[config.mk]
export PLATFORM = asap7
export DESIGN_NAME = led_sequencer_flat
export DESIGN_NICKNAME = d
export VERILOG_FILES = /design/src/rtl/led_sequencer_if.sv /design/src/rtl/led_sequencer.sv /design/src/flat_wrapper.sv
export SDC_FILE = /design/constraint.sdc
export NUM_CORES = 1
export LEC_CHECK = 0
export BUFFER_PORTS_ARGS = -buffer_cell BUFx2_ASAP7_75t_R
export CORE_MARGIN = 0.75
export CORE_UTILIZATION = 55
export CORNER = BC
export CTS_CLUSTER_DIAMETER = 15
export DETAILED_ROUTE_END_ITERATION = 7
export PLACE_DENSITY = 0.75
export SYNTH_ARGS = -nofsm -noshare
export SYNTH_HDL_FRONTEND = slang
export SYNTH_SLANG_ARGS = --single-unit
export TNS_END_PERCENT = 50
[constraint.sdc]
# times in ps, capacitances in fF
create_clock -name CLOCK_50 -period 220 [get_ports CLOCK_50]
set_input_delay 22 -clock CLOCK_50 [delete_from_list [all_inputs] [get_ports CLOCK_50]]
set_output_delay 22 -clock CLOCK_50 [all_outputs]
set_load 5 [all_outputs]
[src/rtl/led_sequencer_if.sv]
// rtl/led_sequencer_if.sv - run/stop/mode requests and LED pattern outputs of the LED sequencer
interface led_sequencer_if #(
  parameter int NLED = 8
);
  logic            start;
  logic            stop;
  logic [1:0]      mode;
  logic [NLED-1:0] LEDG;
  logic            tick;
  logic            busy;

  modport master (
    output start, stop, mode,
    input  LEDG, tick, busy
  );

  modport slave (
    input  start, stop, mode,
    output LEDG, tick, busy
  );
endinterface

[src/rtl/led_sequencer.sv]
// rtl/led_sequencer.sv - IDLE/RUN/HOLD LED pattern sequencer stepping every DIV clocks
// Optional: define LED_SEQ_BOUNCE_EN for ping-pong chase instead of rotate-left.
module led_sequencer #(
  parameter int DIV  = 50000000,
  parameter int NLED = 8
) (
  input  logic             CLOCK_50,
  input  logic             KEY,
  led_sequencer_if.slave   bus
);

  localparam int PW = (DIV > 1) ? $clog2(DIV) : 1;
  localparam logic [PW-1:0] PRESC_MAX = PW'(DIV - 1);

  typedef enum logic [1:0] {
    S_IDLE = 2'd0,
    S_RUN  = 2'd1,
    S_HOLD = 2'd2
  } state_t;

  state_t          state_q, state_d;
  logic [PW-1:0]   presc_q, presc_d;
  logic [NLED-1:0] pat_q, pat_d;
  logic            tick_q, tick_d;
  logic [NLED-1:0] load_pat;
  logic [NLED-1:0] step_pat;
  logic            wrap;

`ifdef LED_SEQ_BOUNCE_EN
  logic            dir_up_q, dir_up_d;
  logic            step_dir_up;
`endif

  assign wrap = (presc_q == PRESC_MAX);

  always_comb begin
    load_pat = '0;
    case (bus.mode)
      2'b00:   load_pat = '0;
      2'b01:   load_pat = '1;
      2'b10:   load_pat = NLED'(1);
      default: load_pat = '1;
    endcase
  end

  // Pattern for the next wrap edge, chosen from the mode sampled at that edge.
  always_comb begin
    step_pat = '0;
`ifdef LED_SEQ_BOUNCE_EN
    step_dir_up = dir_up_q;
`endif
    case (bus.mode)
      2'b00: step_pat = '0;
      2'b01: step_pat = ~pat_q;
      2'b10: begin
        if (pat_q == '0) begin
          step_pat = NLED'(1);
        end else begin
`ifdef LED_SEQ_BOUNCE_EN
          if (dir_up_q) begin
            if (pat_q[NLED-1]) begin
              step_pat    = pat_q >> 1;
              step_dir_up = 1'b0;
            end else begin
              step_pat = pat_q << 1;
            end
          end else begin
            if (pat_q[0]) begin
              step_pat    = pat_q << 1;
              step_dir_up = 1'b1;
            end else begin
              step_pat = pat_q >> 1;
            end
          end
`else
          step_pat = {pat_q[NLED-2:0], pat_q[NLED-1]};
`endif
        end
      end
      default: step_pat = '1;
    endcase
  end

  // Stop has priority over start in every state.
  always_comb begin
    state_d = state_q;
    presc_d = presc_q;
    pat_d   = pat_q;
    tick_d  = 1'b0;
`ifdef LED_SEQ_BOUNCE_EN
    dir_up_d = dir_up_q;
`endif
    case (state_q)
      S_IDLE: begin
        presc_d = '0;
        if (bus.start && !bus.stop) begin
          state_d = S_RUN;
          pat_d   = load_pat;
`ifdef LED_SEQ_BOUNCE_EN
          dir_up_d = 1'b1;
`endif
        end
      end
      S_RUN: begin
        if (bus.stop) begin
          state_d = S_HOLD;
        end else if (wrap) begin
          presc_d = '0;
          tick_d  = 1'b1;
          pat_d   = step_pat;
`ifdef LED_SEQ_BOUNCE_EN
          dir_up_d = step_dir_up;
`endif
        end else begin
          presc_d = presc_q + PW'(1);
        end
      end
      S_HOLD: begin
        if (bus.stop) begin
          state_d = S_IDLE;
          pat_d   = '0;
          presc_d = '0;
        end else if (bus.start) begin
          state_d = S_RUN;
        end
      end
      default: begin
        state_d = S_IDLE;
        presc_d = '0;
        pat_d   = '0;
      end
    endcase
  end

  always_ff @(posedge CLOCK_50 or posedge KEY) begin
    if (KEY) begin
      state_q <= S_IDLE;
      presc_q <= '0;
      pat_q   <= '0;
      tick_q  <= 1'b0;
    end else begin
      state_q <= state_d;
      presc_q <= presc_d;
      pat_q   <= pat_d;
      tick_q  <= tick_d;
    end
  end

`ifdef LED_SEQ_BOUNCE_EN
  always_ff @(posedge CLOCK_50 or posedge KEY) begin
    if (KEY) begin
      dir_up_q <= 1'b1;
    end else begin
      dir_up_q <= dir_up_d;
    end
  end
`endif

  assign bus.LEDG = pat_q;
  assign bus.tick = tick_q;
  assign bus.busy = (state_q != S_IDLE);

endmodule

[src/flat_wrapper.sv]
// flat-port wrapper written by rule: the top's interface ports become plain ports
module led_sequencer_flat 
#(
  parameter int DIV  = 50000000,
  parameter int NLED = 8
)
  (CLOCK_50, KEY, bus_start, bus_stop, bus_mode, bus_LEDG, bus_tick, bus_busy);
  led_sequencer_if #(.NLED(NLED)) bus_i ();
  input  logic CLOCK_50;
  input  logic KEY;
  input wire logic [$bits(bus_i.start)-1:0] bus_start;
  input wire logic [$bits(bus_i.stop)-1:0] bus_stop;
  input wire logic [$bits(bus_i.mode)-1:0] bus_mode;
  output wire logic [$bits(bus_i.LEDG)-1:0] bus_LEDG;
  output wire logic [$bits(bus_i.tick)-1:0] bus_tick;
  output wire logic [$bits(bus_i.busy)-1:0] bus_busy;
  assign bus_i.start = bus_start;
  assign bus_i.stop = bus_stop;
  assign bus_i.mode = bus_mode;
  assign bus_LEDG = bus_i.LEDG;
  assign bus_tick = bus_i.tick;
  assign bus_busy = bus_i.busy;
  led_sequencer #(.DIV(DIV), .NLED(NLED)) u_core (.CLOCK_50(CLOCK_50), .KEY(KEY), .bus(bus_i));
endmodule
==> flow_summary.json, run 1 <==
{
  "outcome": "completed",
  "critPathLaunchType": "register",
  "cts_setup_buffers": 0,
  "leakagePower_uw": 0.0207,
  "tightest_slew_ps": 80.8,
  "hold_slack_ps": 6.45,
  "synth_top_area_cell": "DFFASRHQNx1",
  "cts.sink_count": 37,
  "die_w_microns": 9.53,
  "pwr-share-clk_pct": 33.2,
  "p_comb_share_pct": 29.9,
  "cp_num_buf_inv": 0,
  "slew_headroom_pct": 74.8,
  "crit_path_max_fanout": 6,
  "avgViaCountPerCell": 7.02,
  "nets": 332,
  "grt_start_max_net_pins": 38,
  "cts_tree": "done",
  "slowest_delay_ps": 62,
  "power.switching_uw": 212,
  "maxSlewViolCount": 0,
  "gr-total-overflow": 0,
  "die-area_sq_um": 90.8,
  "post_drt_wl_per_cell_microns": 1.78,
  "yosys_warnings": 1,
  "yosys-top-cells-area": "DFFASRHQNx1 40%, NOR2x1 3.9%, OAI21x1 3.9%",
  "clk_pin_slew_worst_paths_ps": 25,
  "setup_tns_ps": 0,
  "ys_seq_area_share_pct": 39.6,
  "utilization_pct": 66.7,
  "drtAntennaViolNets": 0,
  "cp_data_arrival_time_ps": 246,
  "required_ps": 249,
  "synth-seq-cells": 37,
  "n_antenna_cell": 0,
  "initial_core_util_pct": 56.7,
  "crit_family": "simple AND/OR/NAND/NOR gates",
  "final_cells": 385,
  "power_density_mw_per_mm2": 13400,
  "drtPass1Iterations": 4,
  "critPathCaptureType": "register",
  "postSynthCellCount": 258,
  "syn_area_sq_um": 35.5,
  "core_area_sq_um": 62.6,
  "grt_pass1_vias": 2431,
  "final_hold_viol_count": 0,
  "switching_share_pct": 37.9,
  "critical_path_class": "reg -> reg",
  "place_inst": 375,
  "routed_wl_microns": 685,
  "cts_buffers": 5,
  "clock_skew_ps": 3.27,
  "grt_util_all_layers_pct": 9.88,
  "synthToLayoutAreaGrowth_pct": 17.7,
  "vdd_drop_max_v": 0.00351,
  "max_cap_viol_count": 0,
  "netlist.area_leader.share_pct": 39.6,
  "port_buffers": 15,
  "synth_most_common_cell": "DFFASRHQNx1",
  "synthTopCellsByCount": "37 x DFFASRHQNx1, 29 x INVx1, 16 x NOR2x1, 16 x OR3x1, 15 x AND3x1",
  "dpl_worst_slack_ps": 6.60,
  "period_share_pct": 98.9,
  "avgSynthCellArea_sq_um": 0.137,
  "clock_latency_ps": 38,
  "vias": 2703,
  "grt_pass1_wl_microns": 1140,
  "hold_path.class": "in -> reg",
  "async_flop_share_pct": 100,
  "period_minus_slack_ps": 218,
  "drive_above_1_share_pct": 30.0,
  "synthFlopType": "DFFASRHQNx1",
  "p_seq_share_pct": 36.9,
  "path_cells": "OR4x1, NOR3x1, AND5x1, AND4x1, OA21x2",
  "place.gp.congestion": 0.564,
  "pin_count": 16,
  "dp_hpwl_microns": 521,
  "die_h_microns": 9.53,
  "rsz0062_at_grt": "true",
  "htreeDepth": 2,
  "drc": 0,
  "internal-power_uw": 347,
  "setup_viol": 0,
  "cts-root-buf": "BUFx2",
  "fp-row-count": 29,
  "slowest_stage": "DFFASRHQNx1",
  "clock_path_buffers": 2,
  "synth_cell_type_count": 32,
  "setup_ws_ps": 2.42,
  "timing.fmax_ghz": 4.60,
  "drt_iter0_drc": 35
}
==> timing repair <==
item                       in CTS  in global routing
setup endpoints to repair       0                  5
hold buffers                    2                  0
gates resized for setup         0                  2
hold endpoints to repair        1                  0
==> sequential cells by signal, summed over array words and instances, names as in the netlist <==
| register | count |
|---|---|
| u_core.bus.LEDG | 8 |
| u_core.bus.tick | 1 |
| u_core.presc_q | 26 |
| u_core.state_q | 2 |
==> path summary, 6_finish.rpt <==
kind	slack (ps)	from	end	cells past startpoint
max in group asynchronous	194	KEY	u_core.presc_q[20]$_DFFE_PP0P_	3
min in group asynchronous	7	KEY	u_core.presc_q[3]$_DFFE_PP0P_	3
max reg2reg	2	u_core.presc_q[10]$_DFFE_PP0P_	u_core.presc_q[24]$_DFFE_PP0P_	5
min	6	bus_start	u_core.state_q[1]$_DFFE_PP0P_	3
max	2	u_core.presc_q[10]$_DFFE_PP0P_	u_core.presc_q[24]$_DFFE_PP0P_	5
min reg2reg	42	u_core.bus.LEDG[7]$_DFFE_PP0P_	u_core.bus.LEDG[7]$_DFFE_PP0P_	1
==> placed cells by master (no fill, tap or decap), types with 2 or more instances in the layout <==
cell type,instances
DFFASRHQNx1,37
TIEHIx1,37
INVx1,29
BUFx2,22
BUFx3,22
OR3x1,16
NOR2x1,16
AND3x1,15
OR4x1,13
OA21x2,13
NAND2x1,12
OAI21x1,12
OR5x1,10
AO21x1,9
AND2x2,8
OR2x2,8
OAI22x1,8
AOI21x1,5
AO31x2,4
OA211x2,4
AND4x2,4
AND4x1,4
NOR3x1,3
OR4x2,2
XOR2x2,2
BUFx8,2
==> final cells by class <==
type | instances | area, sq um
Fill cell | 350 | 20.8
Multi-Input combinational cell | 177 | 19.0
Sequential cell | 37 | 14.0
Timing Repair Buffer | 39 | 3.16
Tap cell | 58 | 1.69
Tie cell | 37 | 1.62
Inverter | 29 | 1.27
Clock buffer | 8 | 0.948
==> per-stage QoR <==
step / power, uW / area, sq um
floorplan: 343 / 37.1
global placement: 376 / 40.6
detailed placement: 377 / 40.6
CTS: 561 / 41.7
global route: 578 / 41.7
finish: 559 / 41.7
==> routing by layer <==
layer	wire length [microns]	share of wire, %	global-route usage, %	vias up
M1	-	-	-	1023
M2	265	39	24.9	1459
M3	329	48	19.5	198
M4	77	11	2.02	23
M5	11	1.6	1.63	0
M6	0	0	0	0
M7	0	0	0	-
==> power groups by stage <==
| stage | Combinational (uW) | Clock, uW | Sequential (uW) |
|---|---|---|---|
| floorplan | 133 | 0 | 210 |
| global placement | 164 | 0 | 211 |
| detailed placement | 166 | 0 | 212 |
| CTS | 167 | 188 | 206 |
| global route | 175 | 195 | 208 |
| finish | 167 | 186 | 206 |
==> tightest hold or removal path, stage by stage <==
cell and delay, ps:
BUFx2 11, INVx1 9, AO21x1 16
==> cells by family after synthesis <==
group,synth area share (%)
buffers and inverters,6.87
AOI/OAI and AO/OA,21.1
other,0.123
DFF,39.6
and+or+nand+nor,31.0
xor gates and xnor gates,1.36
Power figures use the tool's default switching activity.
==> inputs of run 2 (changes only) <==
--- a/config.mk
+++ b/config.mk
@@ -7,11 +7,12 @@
 export LEC_CHECK = 0
 export BUFFER_PORTS_ARGS = -buffer_cell BUFx2_ASAP7_75t_R
 export CORE_MARGIN = 0.75
-export CORE_UTILIZATION = 55
+export CORE_UTILIZATION = 61
 export CORNER = BC
 export CTS_CLUSTER_DIAMETER = 15
 export DETAILED_ROUTE_END_ITERATION = 7
-export PLACE_DENSITY = 0.75
+export PLACE_DENSITY = 0.79
+export SKIP_LAST_GASP = 1
 export SYNTH_ARGS = -nofsm -noshare
 export SYNTH_HDL_FRONTEND = slang
 export SYNTH_SLANG_ARGS = --single-unit
==> constraint.sdc (replaced) <==
# times in ps, capacitances in fF
create_clock -name CLOCK_50 -period 205 [get_ports CLOCK_50]
set_input_delay 20.5 -clock CLOCK_50 [delete_from_list [all_inputs] [get_ports CLOCK_50]]
set_output_delay 20.5 -clock CLOCK_50 [all_outputs]
set_load 5 [all_outputs]
==> run 2 against run 1 <==
Against the previous run: the run now ends with setup timing unresolved; cell area rose by 2.4%; non-clock buffer count rose by 15; clock skew rose by 0.56 ps; maximum frequency rose by 3.9%; die area fell by 8.3%; clock-buffer cell count fell by 1; sequential power rose by 7%; via count rose by 3.2%; critical path type unchanged.
==> flow_summary.json, run 2 (synthesis gave the netlist of run 1 again) <==
{
  "drive_above_1_share_pct": 33.1,
  "die_h_microns": 9.12,
  "drt_iter0_drc": 37,
  "period_share_pct": 102,
  "drc": 0,
  "clk_pin_slew_worst_paths_ps": 23,
  "die_w_microns": 9.12,
  "routed_wl_microns": 695,
  "wl_m2_microns": 258,
  "fp-row-count": 28,
  "outcome": "complete, but fails checks",
  "m3RoutedLength_microns": 347,
  "setup_ws_ps": -4.37,
  "vias": 2790,
  "period_minus_slack_ps": 209,
  "clock_latency_ps": 39,
  "cts-root-buf": "BUFx2",
  "critPathCaptureType": "register",
  "rsz0062_at_grt": "true",
  "synthToLayoutAreaGrowth_pct": 20.6,
  "post-route-cell-area_sq_um": 42.7,
  "gr-usage-m2_pct": 25.6,
  "critical_path_class": "reg -> reg",
  "slowest_delay_ps": 45,
  "avgViaCountPerCell": 7.03,
  "grt_pass1_wl_microns": 1140,
  "htreeDepth": 2,
  "violations": "setup timing",
  "fillers": 304,
  "dp_hpwl_microns": 516,
  "cp_data_arrival_time_ps": 235,
  "m4_length_microns": 76,
  "leakagePower_uw": 0.0228,
  "cts.sink_count": 37,
  "core_area_sq_um": 57.6,
  "post_drt_wl_per_cell_microns": 1.75,
  "path_cells": "OR4x1, BUFx3, OR3x1, OR3x2, XNOR2x2, AND2x2",
  "largest_reg_flops": 26,
  "grt_pass1_vias": 2485,
  "p_total_uw": 550,
  "cts_tree": "done",
  "vdd_drop_max_v": 0.00340,
  "nets": 347,
  "gr-total-overflow": 0,
  "grt_start_max_net_pins": 38,
  "rr_startpoint": "u_core.presc_q[0]$_DFFE_PP0P_",
  "max_cap_viol_count": 0,
  "mostFrequentLayoutCells": "37 x DFFASRHQNx1, 37 x TIEHIx1, 35 x BUFx3",
  "r2r_end": "u_core.presc_q[9]$_DFFE_PP0P_",
  "n_antenna_cell": 0,
  "dpl-instance-area_sq_um": 41.4,
  "clock_skew_ps": 3.84,
  "die-area_sq_um": 83.2,
  "cp_num_buf_inv": 1,
  "crit_path_max_fanout": 7,
  "timing.fmax_ghz": 4.78,
  "largest-register": "u_core.presc_q",
  "regArea_sq_um": 14.0,
  "cts_buffers": 5,
  "clock_path_buffers": 2,
  "multi_input_area_sq_um": 19.0,
  "required_ps": 230,
  "final_hold_viol_count": 0,
  "r2r_slack_ps": -4,
  "drtPass1Iterations": 4,
  "maxSlewViolCount": 0,
  "hold_slack_ps": 3.93,
  "grt_util_all_layers_pct": 10.5,
  "port_buffers": 15,
  "place_inst": 382,
  "hold_path.class": "in -> async",
  "tightest_slew_ps": 87.8,
  "dpl_worst_slack_ps": -2.68,
  "drtAntennaViolNets": 0,
  "final_cells": 397,
  "m3_usage_pct": 21.1,
  "crit_family": "simple AND/OR/NAND/NOR gates",
  "use_m4_pct": 2.35,
  "initial_core_util_pct": 61.6,
  "slowest_stage": "DFFASRHQNx1",
  "power_density_mw_per_mm2": 12900,
  "place.gp.congestion": 0.573,
  "slew_headroom_pct": 72.6,
  "top_usage_layer": "M2",
  "critPathLaunchType": "register",
  "pin_count": 16,
  "setup_viol": 8,
  "r2r_cells": 6
}
==> run 2: how the worst max path moves through the flow <==
stage                                        startpoint                             end  cells after the start
after global placement    u_core.presc_q[2]$_DFFE_PP0P_  u_core.bus.LEDG[5]$_DFFE_PP0P_                      5
after global routing      u_core.presc_q[0]$_DFFE_PP0P_   u_core.presc_q[9]$_DFFE_PP0P_                      6
after CTS                 u_core.presc_q[0]$_DFFE_PP0P_   u_core.presc_q[9]$_DFFE_PP0P_                      6
after detailed placement  u_core.presc_q[0]$_DFFE_PP0P_  u_core.presc_q[20]$_DFFE_PP0P_                      6
after floorplan           u_core.presc_q[0]$_DFFE_PP0P_  u_core.presc_q[13]$_DFFE_PP0P_                      7
final                     u_core.presc_q[0]$_DFFE_PP0P_   u_core.presc_q[9]$_DFFE_PP0P_                      6
==> run 2: report_power, final <==
group	total, uW	switching (uW)	internal [uW]
logic	183	112	70.7
registers	221	25.8	195
clock network	147	85.7	61.0
==> run 2: area by class of cell <==
| class | instances | share of cell area, % |
|---|---|---|
| flip-flops and latches | 37 | 32.8 |
| repair buffers | 54 | 10.7 |
| tie cells | 37 | 3.79 |
| inverters | 29 | 2.97 |
| clock buffers | 7 | 1.43 |
| well taps | 56 | 3.82 |
| multi-input cells | 177 | 44.4 |
==> run 2: tightest hold or removal path, delay by kind of cell <==
family	cells	cell delay, ps
buffers and inverters	3	49
==> run 2: per-stage QoR <==
stage          TNS, ps  utilization (%)
2_1_floorplan     -480                -
3_3_place_gp     -1.69             72.0
3_5_place_dp     -29.6             72.0
4_1_cts          -12.2             73.5
5_1_grt          -72.8             74.3
6_report         -10.1             74.3
==> run 2: metal layers <==
| metal | part of all wire [%] | vias to the layer above |
|---|---|---|
| M7 | 0 | - |
| M6 | 0 | 0 |
| M5 | 1.7 | 0 |
| M4 | 11 | 19 |
| M3 | 50 | 185 |
| M2 | 37 | 1534 |
| M1 | - | 1052 |
==> run 2: repair_timing <==
item                                   CTS  global route
cloned                                   0             0
hold buffers                             2             0
setup endpoints to repair               19            23
gates resized for setup                  2             1
pin swaps                                1             8
endpoints found under the hold margin    1             0
setup buffers                            1             5
